===== config.mk =====
export PLATFORM = asap7
export DESIGN_NAME = mux_sel_arbiter_flat
export DESIGN_NICKNAME = d
export VERILOG_FILES = /design/src/rtl/mux_sel_arbiter_pkg.sv /design/src/rtl/mux_sel_arbiter_if.sv /design/src/rtl/mux_sel_arbiter_rr_pick.sv /design/src/rtl/mux_sel_arbiter.sv /design/src/flat_wrapper.sv
export SDC_FILE = /design/constraint.sdc
export NUM_CORES = 1
export LEC_CHECK = 0
export ABC_CLOCK_PERIOD_IN_PS = 569
export BUFFER_PORTS_ARGS = -buffer_cell BUFx4_ASAP7_75t_R
export CORE_ASPECT_RATIO = 0.8
export CORE_UTILIZATION = 38
export CORNER = TC
export CTS_BUF_LIST = BUFx8_ASAP7_75t_R
export DETAILED_ROUTE_END_ITERATION = 8
export GPL_TIMING_DRIVEN = 0
export SYNTH_ARGS = -nofsm -noshare
export SYNTH_HDL_FRONTEND = slang
export SYNTH_SLANG_ARGS = --single-unit

===== constraint.sdc =====
# times in ps, capacitances in fF
create_clock -name clk -period 569 [get_ports clk]
set_input_delay 28.45 -clock clk [delete_from_list [all_inputs] [get_ports clk]]
set_output_delay 28.45 -clock clk [all_outputs]
set_load 1 [all_outputs]

===== src/rtl/mux_sel_arbiter_pkg.sv =====
`default_nettype none
// ============================================================================
// Package     : mux_arb_pkg
// Description : Shared sizes, FSM state type and helpers for the round-robin
//               arbiter that drives the 4:1 data mux select.
// Contents    : N_REQ  - number of requesters (4)
//               SEL_W  - width of the encoded mux select (2)
//               state_t - arbiter FSM states {IDLE, GRANT}
//               onehot() - index to one-hot grant vector
// Revision    : 1.0 - initial release
// ============================================================================
package mux_arb_pkg;

   localparam int N_REQ = 4;
   localparam int SEL_W = 2;

   typedef enum logic [0:0] {
      IDLE  = 1'b0,
      GRANT = 1'b1
   } state_t;

   function automatic logic [N_REQ-1:0] onehot(input logic [SEL_W-1:0] idx);
      onehot = N_REQ'(1) << idx;
   endfunction

endpackage
`default_nettype wire


===== src/rtl/mux_sel_arbiter_if.sv =====
`default_nettype none
// ============================================================================
// Interface   : mux_sel_arbiter_if
// Description : Request/grant bundle between the requesters and the arbiter.
// Signals     : req       - request lines, bit i = requester i
//               gnt       - one-hot grant, zero when idle
//               sel_n     - encoded index of current/last owner (mux select)
//               gnt_valid - high while any grant is active
// Modports    : master - requester side (drives req)
//               slave  - arbiter side (drives gnt/sel_n/gnt_valid)
// Revision    : 1.0 - initial release
// ============================================================================
interface mux_sel_arbiter_if;

   logic [mux_arb_pkg::N_REQ-1:0] req;
   logic [mux_arb_pkg::N_REQ-1:0] gnt;
   logic [mux_arb_pkg::SEL_W-1:0] sel_n;
   logic                          gnt_valid;

   modport master (
      output req,
      input  gnt,
      input  sel_n,
      input  gnt_valid
   );

   modport slave (
      input  req,
      output gnt,
      output sel_n,
      output gnt_valid
   );

endinterface
`default_nettype wire


===== src/rtl/mux_sel_arbiter_rr_pick.sv =====
`default_nettype none
// ============================================================================
// Module      : rr_pick_4
// Description : Combinational round-robin picker. Returns the first set bit
//               of i_cand searching i_start, i_start+1, ... (mod 4).
// Ports       : i_cand  [3:0] - candidate request mask
//               i_start [1:0] - index with highest priority
//               o_found       - any candidate set
//               o_idx   [1:0] - index of the winning candidate
// Revision    : 1.0 - initial release
// ============================================================================
module rr_pick_4
   import mux_arb_pkg::*;
(
   input  wire logic [N_REQ-1:0] i_cand,
   input  wire logic [SEL_W-1:0] i_start,
   output logic                  o_found,
   output logic [SEL_W-1:0]      o_idx
);

   logic [N_REQ-1:0] w_rot;
   logic [SEL_W-1:0] w_src;
   logic [SEL_W-1:0] w_off;

   // Rotate so that i_start lands on bit 0; the index arithmetic wraps
   // naturally because N_REQ is exactly 2**SEL_W.
   always_comb begin
      w_rot = '0;
      w_src = '0;
      for (int i = 0; i < N_REQ; i++) begin
         w_src    = SEL_W'(i) + i_start;
         w_rot[i] = i_cand[w_src];
      end
   end

   // Fixed priority on the rotated vector: scanning downward lets the lowest
   // set bit be the last (and therefore winning) assignment.
   always_comb begin
      o_found = 1'b0;
      w_off   = '0;
      for (int i = N_REQ - 1; i >= 0; i--) begin
         if (w_rot[i]) begin
            o_found = 1'b1;
            w_off   = SEL_W'(i);
         end
      end
   end

   // Un-rotate back to an absolute requester index.
   assign o_idx = w_off + i_start;

endmodule
`default_nettype wire


===== src/rtl/mux_sel_arbiter.sv =====
`default_nettype none
// ============================================================================
// Module      : mux_sel_arbiter
// Description : Round-robin arbiter in front of the 4:1 data mux. Grants one
//               requester at a time, holds the grant while the owner keeps
//               requesting, and optionally pre-empts after MAX_HOLD cycles
//               when another requester is waiting. All outputs registered.
// Parameters  : MAX_HOLD - max hold cycles under contention (0 = no limit)
//               CNT_W    - hold counter width, 2**CNT_W > MAX_HOLD
// Ports       : clk   - rising-edge clock
//               rst_n - asynchronous active-low reset
//               bus   - mux_sel_arbiter_if.slave (req in; gnt, sel_n,
//                       gnt_valid out)
// Revision    : 1.0 - initial release
// ============================================================================
module mux_sel_arbiter
   import mux_arb_pkg::*;
#(
   parameter int MAX_HOLD = 8,
   parameter int CNT_W    = 4
) (
   input  wire logic          clk,
   input  wire logic          rst_n,
   mux_sel_arbiter_if.slave   bus
);

   localparam logic [CNT_W-1:0] c_HOLD_LIM = CNT_W'((MAX_HOLD > 0) ? (MAX_HOLD - 1) : 0);

   state_t           r_state,    w_state_nxt;
   logic [N_REQ-1:0] r_gnt,      w_gnt_nxt;
   logic [SEL_W-1:0] r_sel,      w_sel_nxt;
   logic             r_valid,    w_valid_nxt;
   logic [SEL_W-1:0] r_ptr,      w_ptr_nxt;
   logic [CNT_W-1:0] r_hold_cnt, w_cnt_nxt;

   logic [N_REQ-1:0] w_others;
   logic             w_timeout;
   logic             w_release;
   logic [N_REQ-1:0] w_cand;
   logic [SEL_W-1:0] w_start;
   logic             w_found;
   logic [SEL_W-1:0] w_idx;

   // In GRANT, r_sel is the owner index (it always tracks the set gnt bit).
   assign w_others  = bus.req & ~onehot(r_sel);
   assign w_timeout = (MAX_HOLD != 0) && (r_hold_cnt >= c_HOLD_LIM) && (w_others != '0);
   // Owner drop and timeout in the same cycle collapse into a single release.
   assign w_release = (r_state == GRANT) && (!bus.req[r_sel] || w_timeout);

   // The single picker serves both the idle search (from ptr) and the
   // back-to-back regrant (from owner+1, owner masked out so a pre-empted
   // owner goes to the back of the queue).
   assign w_cand  = (r_state == GRANT) ? w_others : bus.req;
   assign w_start = (r_state == GRANT) ? (r_sel + SEL_W'(1)) : r_ptr;

   rr_pick_4 u_pick (
      .i_cand  (w_cand),
      .i_start (w_start),
      .o_found (w_found),
      .o_idx   (w_idx)
   );

   always_ff @(posedge clk or negedge rst_n) begin
      if (!rst_n) begin
         r_state    <= IDLE;
         r_gnt      <= '0;
         r_sel      <= '0;
         r_valid    <= 1'b0;
         r_ptr      <= '0;
         r_hold_cnt <= '0;
      end else begin
         r_state    <= w_state_nxt;
         r_gnt      <= w_gnt_nxt;
         r_sel      <= w_sel_nxt;
         r_valid    <= w_valid_nxt;
         r_ptr      <= w_ptr_nxt;
         r_hold_cnt <= w_cnt_nxt;
      end
   end

   always_comb begin
      w_state_nxt = r_state;
      w_gnt_nxt   = r_gnt;
      w_sel_nxt   = r_sel;
      w_valid_nxt = r_valid;
      w_ptr_nxt   = r_ptr;
      w_cnt_nxt   = r_hold_cnt;

      case (r_state)
         IDLE: begin
            // sel_n is left alone while idle so the mux output stays stable.
            if (w_found) begin
               w_state_nxt = GRANT;
               w_gnt_nxt   = onehot(w_idx);
               w_sel_nxt   = w_idx;
               w_valid_nxt = 1'b1;
               w_cnt_nxt   = '0;
            end
         end

         GRANT: begin
            if (w_release) begin
               w_ptr_nxt = r_sel + SEL_W'(1);
               if (w_found) begin
                  w_gnt_nxt   = onehot(w_idx);
                  w_sel_nxt   = w_idx;
                  w_valid_nxt = 1'b1;
                  w_cnt_nxt   = '0;
               end else begin
                  w_state_nxt = IDLE;
                  w_gnt_nxt   = '0;
                  w_valid_nxt = 1'b0;
               end
            end else if (r_hold_cnt != '1) begin
               w_cnt_nxt = r_hold_cnt + CNT_W'(1);
            end
         end

         default: begin
            w_state_nxt = IDLE;
            w_gnt_nxt   = '0;
            w_valid_nxt = 1'b0;
         end
      endcase
   end

   assign bus.gnt       = r_gnt;
   assign bus.sel_n     = r_sel;
   assign bus.gnt_valid = r_valid;

endmodule
`default_nettype wire


===== src/flat_wrapper.sv =====
// flat-port wrapper written by rule: the top's interface ports become plain ports
module mux_sel_arbiter_flat import mux_arb_pkg::*;
#(
   parameter int MAX_HOLD = 8,
   parameter int CNT_W    = 4
)
  (clk, rst_n, bus_req, bus_gnt, bus_sel_n, bus_gnt_valid);
  mux_sel_arbiter_if bus_i ();
  input  wire logic clk;
  input  wire logic rst_n;
  input wire logic [$bits(bus_i.req)-1:0] bus_req;
  output wire logic [$bits(bus_i.gnt)-1:0] bus_gnt;
  output wire logic [$bits(bus_i.sel_n)-1:0] bus_sel_n;
  output wire logic [$bits(bus_i.gnt_valid)-1:0] bus_gnt_valid;
  assign bus_i.req = bus_req;
  assign bus_gnt = bus_i.gnt;
  assign bus_sel_n = bus_i.sel_n;
  assign bus_gnt_valid = bus_i.gnt_valid;
  mux_sel_arbiter #(.MAX_HOLD(MAX_HOLD), .CNT_W(CNT_W)) u_core (.clk(clk), .rst_n(rst_n), .bus(bus_i));
endmodule

After elaboration in Yosys (flattened, before gate mapping)
Cells that the tools add are included.
{"block": "word_totals", "reg_bits": 14, "in_bits": 6, "out_inout_bits": 7, "wordCells": 71}
{"block": "classes", "bitwise": 3, "n_mux": 37, "eq_ne": 4, "add_sub_neg": 6, "shifts": 2, "n_reduce_logical": 7, "magnitude_cmp": 6}
{"cell": "$mux 4", "n": 7}
{"cell": "$pmux 4 s2", "n": 2}
{"cell": "$lt 2x3->1 const B", "n": 5}
{"cell": "$mux 2", "n": 7}
{"cell": "$mux 1", "n": 13}
{"cell": "$bmux 1 s2", "n": 5}
{"cell": "$shl 1x2->4 const A", "n": 2}
{"cell": "$add 2x2->2 const A", "n": 2}
{"cell": "$add 4x1->4 const B", "n": 1}
{"cell": "$and 4x4->4", "n": 1}
{"cell": "$ge 4x3->1 const B", "n": 1}
{"cell": "$ne 2x2->1 const B", "n": 2}
{"cell": "$ne 4x4->1 const B", "n": 1}
{"cell": "$not 4->4", "n": 1}
{"cell": "$pmux 1 s2", "n": 2}
{"cell": "$pmux 2 s2", "n": 1}
{"cell": "$reduce_and 2->1", "n": 2}
{"cell": "$reduce_bool 4->1", "n": 1}
{"cell": "$ne 3x3->1 const B", "n": 1}
{"cell": "$add 1x2->2 const A", "n": 1}
{"cell": "$add 2x1->2 const B", "n": 1}
{"cell": "$add 2x2->2", "n": 1}
{"cell": "$logic_and 1x1->1", "n": 2}
{"cell": "$logic_not 1->1", "n": 1}
{"cell": "2 further kinds", "n": 2}

Longest topological paths before layout
Gate-level depths: netlist of the first run.
{"block": "logic_depth", "ltp_word": 15, "ltp_mapped": 8, "depth_no_buf": 7}

Cells and area by module
From an unflattened synthesis of the first run, not the netlist that was laid out.
{"block": "hier_totals", "cells_unflattened": 108, "area_unflattened_um2": 14.813}
{"mod": "mux_sel_arbiter", "cells_per_inst": 92, "area_per_inst_um2": 13.312, "seq_area_each_um2": 5.307, "n_inst": 1}
{"mod": "rr_pick_4", "cells_per_inst": 16, "area_per_inst_um2": 1.502, "seq_area_each_um2": 0.000, "n_inst": 1}

Least setup slack after synthesis of the first run
Ideal clock, no wire load.
{"block": "synth_path", "kind": "reg2reg", "startpoint": "reg u_core.r_sel[0], in the netlist u_core.bus.sel_n[0]", "endpoint": "reg u_core.r_hold_cnt[1]", "period_less_slack_ps": 321.1, "n_path_buf": 1, "path_slack_ps": 247.9, "arrival_ps": 301.1, "setup_time_ps": 20.0, "t_required_ps": 549.0, "stages_incl_launch_ff": 9, "cell_sequence": "DFFASRHQNx1 > BUFx6f > AND2x4 > AO21x2 > AO22x2 > OR3x1 > OR3x2 > NAND2x1 > AND3x2"}
{"block": "synth_between", "elab_chain_len": 13, "elab_cells_between_ends": 32, "classes_between": "add/sub (4); eq/ne (1); shift (1); mux (19); bitwise (2); reduce/logical (5)"}
{"item": "start, declared", "line": "mux_sel_arbiter.sv:31", "source": "logic [SEL_W-1:0] r_sel, w_sel_nxt;"}
{"item": "start signal, assigned", "line": "mux_sel_arbiter.sv:74", "source": "r_sel <= w_sel_nxt;"}
{"item": "branches (longest 13 deep; another with $add 2x1->2)"}
{"item": "end signal, assigned", "line": "mux_sel_arbiter.sv:77", "source": "r_hold_cnt <= w_cnt_nxt;"}
{"item": "end, declared", "line": "mux_sel_arbiter.sv:34", "source": "logic [CNT_W-1:0] r_hold_cnt, w_cnt_nxt;"}
Parallel ways; which one is timed is not known. The select of a mux whose other input is x is not followed.
A chain may end at the register's enable or synchronous reset.

Worst setup path in the final report of the first run
Ends and elaborated chain as after synthesis.

==> results.md, run 1 <==
* Largest net degree at the start of global routing at 15
* Status: finished clean
* Overall Global Routing Usage at 5.73%
* Max-capacitance violation count at 0
* Starting density of the core at 39.0%
* Rows at 22
* Area of the multi-input gates at 11.1 um^2
* Max-slew headroom at 79.9%
* CP Data Arrival Time at 367 ps
* Final nets at 170
* CP required at 596 ps
* Ys async rst share at 100%
* Total global routing overflow at 0
* Via count at 1357
* CP endpoint kind: register
* Max FO, Critical Path at 10
* Die area at 77.1 um^2
* CTS buffer count at 3
* Setup TNS Final at 0 ps
* Most frequent cells in the layout: 15 x INVx1, 14 x DFFASRHQNx1, 14 x TIEHIx1
* RSZ-0062 raised after global routing: false
* CTS max path bufs at 2
* Leading cell type in the layout, fill and taps excluded: INVx1
* Clock period minus worst slack at 340 ps
* Mapped Avg Cell Area at 0.131 um^2
* Worst slew pin tran at 64.4 ps
* First-pass GRT wire length at 570 um
* WS Path Type: reg2reg
* Yosys cell types at 34
* Max Slew Vio Count at 0
* RD Place Congestion at 0.484
* Clock sinks at 14
* DR iter-0 viols at 29
* Die Span Y at 8.05 um
* Ratio of cells with drive above 1 in the final layout at 34.4%
* DR WL/cell at 1.65 um
* Worst-skew pair later-pin latency at 43 ps
* Area Overhead vs Synth at 22.1%
* Smallest hold slack at 3.01 ps
* CTS root buf: BUFx8
* CTS tree: done
* Cells after Synth at 133
* Post-DP HPWL at 278 um
* Final-report hold violation count at 0
* Fmax at 2940 MHz
* FILL cells at 240
* Sequential area share after synthesis at 30.5%
* Post-DRT Antenna Nets at 0
* Port bufs at 12
* Final setup violation count at 0
* DRT Wirelength at 342 um
* H-tree levels at 1
* Yosys warning count at 1
* Diode count at 0
* Post-route clock skew at 1.06 ps
* Post-Synthesis Cell Area at 17.4 um^2
* Startpoint types: register
* Die width at 9.57 um
* Io pins at 13
* Number of global-route vias before repair at 1196
* FF+latch count, synth at 14
* Final Util at 47.7%
* Ys flop type: DFFASRHQNx1
* DRT Pass-1 Iters at 3
* Core box area at 44.6 um^2
* Final Cycle Share at 59.8%
* Clock-pin slew on the worst setup and hold paths at 13 ps
* Via-to-Cell Ratio at 6.56
* Drt drc at 0
* Sequential Area at 5.31 um^2
* Tightest Hold Check Type: in2async
## cell usage after synthesis, drive strengths merged, types with 2 or more instances
cell | count | share of area [%]
AND2 | 12 | 6.7
AND3 | 7 | 3.7
AO21 | 14 | 7.1
AO22 | 3 | 2.4
AO32 | 5 | 3.4
AOI22 | 4 | 3.4
BUF | 2 | 1.5
DFFASRHQN | 14 | 30
INV | 15 | 3.8
NAND2 | 10 | 5.0
NOR2 | 5 | 2.5
OA21 | 11 | 6.4
OA31 | 2 | 2.5
OAI21 | 6 | 4.0
OAI22 | 3 | 2.5
OR3 | 7 | 3.6
OR4 | 2 | 1.2
## kinds of logic after synthesis
kind of cell	count (synthesis)	share of synthesized area, %
simple gates	46	25.5
xor+xnor	1	0.921
compound gates	54	37.6
flops	14	30.5
buf+inv	17	5.28
other cells	1	0.251
## what timing repair did
action                                 4_1_cts  5_1_grt
setup buffers                                0        0
hold buffers                                 1        0
gates resized for setup                      0        0
endpoints found under the hold margin       14        0
## area by class of cell
type                       count  share of cell area (%)
tie                           14                    2.88
multi-input combinational    101                    52.4
buffer                         2                    1.23
sequential                    14                    25.0
clock buffer                   4                    3.29
timing repair buffer          13                    6.10
tap                           44                    6.04
inverter                      15                    3.09
## stage by stage
stage          area (um^2)  instances  setup slack (ps)
5_1_grt               21.3        207               219
6_report              21.3        207               229
2_1_floorplan         18.0        146               248
3_5_place_dp          20.5        202               230
3_3_place_gp          20.5        202               232
4_1_cts               21.3        207               229
## worst max-delay path, cell delays in order (launching register included)
cell         delay (ps)
DFFASRHQNx1          64
BUFx6f               29
AND2x4               21
AO21x2               31
AO22x2               38
OR3x1                38
OR3x2                43
NAND2x1              24
AND3x2               35
## layer usage
layer	global-route usage (%)	wire length, um
M2	14.2	141
M3	10.3	160
M4	2.50	35
M5	1.05	5
M6	0	0
M7	0	0
## worst paths after layout
path	slack [ps]	startpoint	to	cells after the start
worst max register to register	229	u_core.bus.sel_n[0]	u_core.r_hold_cnt[1]	8
max in group asynchronous	553	rst_n	u_core.bus.gnt[0]	2
worst min-delay path	3	rst_n	u_core.bus.sel_n[0]	2
min in group clk	66	bus_req[0]	u_core.bus.gnt[0]	5
worst min register to register	68	u_core.bus.gnt[2]	u_core.bus.gnt[2]	2
worst max-delay path	229	u_core.bus.sel_n[0]	u_core.r_hold_cnt[1]	8
## sequential cells by signal, indices dropped and copies added (netlist names)
name / flops
u_core.r_hold_cnt: 4
u_core.bus.sel_n: 2
u_core.bus.gnt: 4
u_core.r_state: 1
u_core.r_ptr: 2
u_core.bus.gnt_valid: 1
Power of run 1 is not shown: default switching activity piles up to over one toggle a cycle in this logic, so the estimate is an artifact.
==> inputs of run 2 (changes only) <==
- ABC_AREA: unset -> 1
- ABC_CLOCK_PERIOD_IN_PS: 569 -> 286
- clock period: 569 -> 286 ps (I/O delays scaled with it)
==> run 2 against run 1 <==
Effect of this change: the flow now finishes with violations (negative setup slack); setup slack worse by 320 ps; critical path depth is 4 higher; core utilization is 4.3 points higher; maximum frequency is 8.6% lower; die area is 17% higher; cell count is 34% higher; non-clock buffer count is 30 higher; global-route usage is 0.11 points higher; synthesized cell count is 31% higher; sequential cell count stayed put; worst hold slack better by 9.6 ps; cell area is 32% higher; largest cell class unchanged.
==> results.md, run 2 <==
* DR WL/cell at 1.50 um
* DR iter-0 viols at 9
* Most frequent cells in the layout: 29 x NAND2x1, 24 x NOR2x1, 22 x OAI21x1
* CP endpoint kind: register
* H-tree levels at 1
* Max FO, Critical Path at 8
* Post-DRT Antenna Nets at 0
* Worst-skew pair later-pin latency at 43 ps
* Largest stage delay on the critical path at 75 ps
* Post-route clock skew at 1.22 ps
* Worst R2R Path Depth at 12
* Setup TNS Final at -912 ps
* Leading cell type in the layout, fill and taps excluded: NAND2x1
* Via count at 1666
* CP required at 312 ps
* Cells after Synth at 174
* CP Data Arrival Time at 399 ps
* First-pass GRT wire length at 692 um
* Number of global-route vias before repair at 1526
* Diode count at 0
* Status: finished with violations
* Worst path slowest cell: DFFASRHQNx1
* Via-to-Cell Ratio at 5.99
* Final Cycle Share at 130%
* Starting density of the core at 39.4%
* Max-slew headroom at 72.3%
* Sequential area share after synthesis at 25.0%
* Fmax at 2680 MHz
* Startpoint types: register
* Max-capacitance violation count at 0
* Final setup violation count at 12
* CP Cell Sequence: BUFx6f -> NAND2x2 -> OAI21x1 -> NAND2x1 -> NAND2x2 -> AOI21x1 -> OAI21x1 -> NOR2x2 -> NOR2x2 -> BUFx6f -> OAI21x1 -> OA21x2
* Clock period minus worst slack at 372 ps
* Mapped Avg Cell Area at 0.122 um^2
* Core box area at 53.9 um^2
* R2r setup slk at -86 ps
* Crit-path most repeated cell: OAI21x1
* DRT Wirelength at 416 um
* Rows at 24
* Final-report hold violation count at 0
* WS Path Type: reg2reg
* Clock sinks at 14
* Clock-pin slew on the worst setup and hold paths at 13 ps
* Area contributors post-synth: DFFASRHQNx1 25%, NAND2x1 13%, OAI21x1 12%
* Final Util at 51.9%
* Overall Global Routing Usage at 5.85%
* RSZ-0062 raised after global routing: true
* Area fraction of the dominant cell type after synthesis at 25.0%
* Failing checks: negative setup slack
* Max Slew Vio Count at 0
* Drt drc at 0
* Yosys cell types at 25
* Tightest Hold Check Type: in2async
* Biggest area consumer among synthesized cells: DFFASRHQNx1
* Area Overhead vs Synth at 31.7%
* Yosys warning count at 1
* Worst slew pin tran at 88.6 ps
* CTS tree: done
* Total global routing overflow at 0
* FF+latch count, synth at 14
* Die Span Y at 8.69 um
* Die area at 90.0 um^2
* Worst slack at placement at -143 ps
* Count leader, synth: NAND2x1
* Final nets at 238
* Port bufs at 12
* RD Place Congestion at 0.542
* Ys flop type: DFFASRHQNx1
* Ratio of cells with drive above 1 in the final layout at 32.2%
* DRT Pass-1 Iters at 3
* Most frequent cells after synthesis: 32 x NAND2x1, 25 x NOR2x1, 22 x OAI21x1
* CTS buffer count at 3
* CTS max path bufs at 2
* # placed instances at 247
* Post-DP HPWL at 321 um
* Ys async rst share at 100%
* Post-Synthesis Cell Area at 21.3 um^2
* Die width at 10.4 um
* Post-Layout Cell Count at 278
* CTS root buf: BUFx8
* Largest net degree at the start of global routing at 15
* Final worst slack at -86.5 ps
* Io pins at 13
## run 2: cell types whose count changed in the layout (fill, tap and decap cells not counted), moves of 9 or more
cell     before  now
OA21x2       11    2
BUFx3         0   21
NOR2x1        5   24
AOI21x1       1   20
NAND2x1      10   29
OAI21x1       6   22
## run 2: cell type report
cell class | instances | area (um^2)
plain buffers | 5 | 0.846
clock buffers | 3 | 0.525
fillers | 293 | 25.9
inverters | 21 | 1.06
multi-input cells | 133 | 14.3
flip-flops and latches | 14 | 5.31
well taps | 48 | 1.40
tie cells | 14 | 0.612
repair buffers | 40 | 3.94
## run 2: through the flow
step,hold WS [ps],instance area [um^2]
after global placement,20.8,24.6
after floorplan,-6.86,22.0
after detailed placement,20.8,24.6
after CTS,12.8,27.5
after global routing,14.5,28.0
final,12.6,28.0
## run 2: final timing paths
path,endpoint,startpoint
max,u_core.bus.sel_n[0],u_core.r_state
min,u_core.bus.gnt[1],rst_n
max reg2reg,u_core.bus.sel_n[0],u_core.r_state
min reg2reg,u_core.r_hold_cnt[2],u_core.r_hold_cnt[2]
max in group asynchronous,u_core.r_ptr[0],rst_n
min in group clk,u_core.r_hold_cnt[2],u_core.r_hold_cnt[2]
## run 2: cells by family after synthesis
kind of cell | synth area share (%)
other | 0.206
xor gates and xnor gates | 3.84
AOI/OAI and AO/OA | 29.1
buffers and inverters | 8.64
DFF | 25.0
and+or+nand+nor | 33.3
## run 2: metal layers
layer  up-vias  routed length (um)  track usage (%)
M1         658                   -                -
M2         931                 172             14.1
M3          66                 207             11.6
M4          11                  27             1.51
M5           0                   8             1.03
M6           0                   0                0
M7           -                   0                0
## run 2: worst max-delay path: cells and delay by family, from the launching register on
kind,cells,cell delay [ps]
AO/OA/AOI/OAI,5,114
AND/OR/NAND/NOR,5,105
flip-flops,1,75
buffers and inverters,2,56
## run 2: timing repair
action                     in CTS  in global routing
resized for setup               6                  2
hold buffers                    2                  0
setup buffers                  21                  5
setup endpoints to repair      14                 12
hold endpoints to repair       14                  0
pin swaps                      10                  5
Power of run 2 is left out for the same reason.
==> inputs of run 3 (changes only) <==
- ABC_CLOCK_PERIOD_IN_PS: 286 -> 398
- clock period: 286 -> 398 ps (I/O delays scaled with it)
==> run 3 against run 2 <==
Effect of this change: the flow now finishes without violations; critical path depth stayed put; setup slack better by 99 ps; via count down 5.0%; sequential share of layout area rose by 1.2 points; clock-buffer cell count is the same; sequential cell count unchanged; first-iteration DRC count stayed put; global-route usage down 0.43 points; clock skew is 0.24 ps lower; worst hold slack better by 5.6 ps; critical endpoint is now u_core.bus.gnt[3].
==> results.md, run 3 (synthesized netlist as in run 2, its figures left out) <==
* Status: finished clean
* Clock sinks at 14
* FILL cells at 298
* Rows at 24
* CP endpoint kind: register
* DR iter-0 viols at 9
* Worst Path Buf+Inv at 2
* Via-to-Cell Ratio at 6.00
* Final setup violation count at 0
* Diode count at 0
* Reg2reg end: u_core.bus.gnt[3]
* Die Span Y at 8.69 um
* Max Slew Vio Count at 0
* Die area at 90.0 um^2
* CP required at 423 ps
* Overall Global Routing Usage at 5.42%
* CTS root buf: BUFx8
* CTS buffer count at 3
* M3 WL at 193 um
* CP Cell Sequence: BUFx6f -> NAND2x1 -> OAI21x1 -> XOR2x2 -> NOR2x1 -> OAI21x1 -> NOR2x2 -> NOR2x2 -> NOR2x2 -> INVx4 -> NAND2x1 -> OAI21x1
* Post-Layout Cell Count at 264
* Final nets at 224
* Total global routing overflow at 0
* Worst slack at placement at -27.1 ps
* Max-capacitance violation count at 0
* CP Depth at 12
* Ratio of cells with drive above 1 in the final layout at 25.5%
* Clock period minus worst slack at 385 ps
* Area Overhead vs Synth at 24.1%
* CTS tree: done
* M4 wire len at 27 um
* Drt drc at 0
* Worst setup path end: u_core.bus.gnt[3]
* Final Cycle Share at 96.8%
* Worst Setup SP: u_core.r_state
* Starting density of the core at 39.4%
* Most frequent cells in the layout: 31 x NAND2x1, 25 x NOR2x1, 22 x OAI21x1
* Port bufs at 12
* Reg-to-reg critical path startpoint: u_core.r_state
* Largest net degree at the start of global routing at 15
* DRT Pass-1 Iters at 2
* DRT Wirelength at 389 um
* Post-DRT Antenna Nets at 0
* Number of global-route vias before repair at 1493
* Io pins at 13
* Clock-pin slew on the worst setup and hold paths at 12 ps
* Max-slew headroom at 71.9%
* First-pass GRT wire length at 651 um
* Core box area at 53.9 um^2
* Tightest Hold Check Type: in2async
* WS Path Type: reg2reg
* RD Place Congestion at 0.532
* DR top layer: M5
* DR WL/cell at 1.47 um
* Post-DP HPWL at 309 um
* Startpoint types: register
* M2 Wirelength at 162 um
* Fmax at 2600 MHz
* # placed instances at 247
* Via count at 1583
* R2r setup slk at 13 ps
* Worst-skew pair later-pin latency at 43 ps
* Worst R2R Path Depth at 12
* Delay-heaviest family, CP: simple AND/OR/NAND/NOR gates
* RSZ-0062 raised after global routing: false
* Worst slew pin tran at 89.9 ps
* Final Util at 48.9%
* Worst path slowest cell: DFFASRHQNx1
* CP Data Arrival Time at 410 ps
* Leading cell type in the layout, fill and taps excluded: NAND2x1
* CTS max path bufs at 2
* Die width at 10.4 um
* H-tree levels at 1
* Final-report hold violation count at 0
* Final worst slack at 12.8 ps
* Post-route clock skew at 0.976 ps
* Largest stage delay on the critical path at 77 ps
* Max FO, Critical Path at 10
-- run 3: cell count changes in the layout (fill, tap and decap cells not counted), sizes merged --
| cell | previous run | this run |
|---|---|---|
| BUF | 48 | 34 |
-- run 3: worst register-to-register path, stage by stage (launching register included) --
cell	delay [ps]
DFFASRHQNx1	77
BUFx6f	34
NAND2x1	17
OAI21x1	35
XOR2x2	50
NOR2x1	17
OAI21x1	30
NOR2x2	25
NOR2x2	20
NOR2x2	23
INVx4	16
NAND2x1	11
OAI21x1	13
-- run 3: worst min path at each step --
| stage | from | to | slack [ps] | depth (start not counted) |
|---|---|---|---|---|
| 3_5_place_dp | rst_n | u_core.bus.gnt[3] | 27 | 1 |
| 2_1_floorplan | rst_n | u_core.bus.gnt[0] | -1 | 0 |
| 3_3_place_gp | rst_n | u_core.bus.gnt[3] | 26 | 1 |
| 4_1_cts | rst_n | u_core.bus.gnt[3] | 19 | 3 |
| 5_1_grt | rst_n | u_core.bus.gnt[3] | 20 | 3 |
| 6_report | rst_n | u_core.bus.gnt[3] | 18 | 3 |
-- run 3: area by class of cell --
cell class                      instances  area [um^2]  area share (%)
Timing Repair Buffer                   26         2.54            9.62
Sequential cell                        14         5.31            20.1
Buffer                                  5        0.846            3.21
Multi-Input combinational cell        133         14.1            53.6
Clock buffer                            3        0.525            1.99
Inverter                               21         1.02            3.87
Tie cell                               14        0.612            2.32
Tap cell                               48         1.40            5.31
-- run 3: metrics by stage --
step / instance area (um^2) / hold WS (ps) / setup TNS, ps
floorplan: 21.8 / -1.26 / 0
global placement: 24.5 / 26.3 / -65.1
detailed placement: 24.5 / 26.9 / -68.4
CTS: 25.8 / 19.3 / 0
global route: 26.4 / 20.1 / 0
finish: 26.4 / 18.2 / 0
-- run 3: repair_timing --
action | in CTS | in global routing
pin swaps | 2 | 3
setup buffers | 6 | 6
gates resized for setup | 1 | 2
hold endpoints to repair | 14 | 0
setup endpoints to repair | 4 | 5
hold buffers | 2 | 0
-- run 3: layer usage --
layer / vias to the layer above / global-route usage, %
M7: - / 0
M6: 0 / 0
M5: 0 / 0.657
M4: 9 / 1.95
M3: 61 / 10.6
M2: 882 / 13.0
M1: 631 / -
Power of run 3 is left out for the same reason.
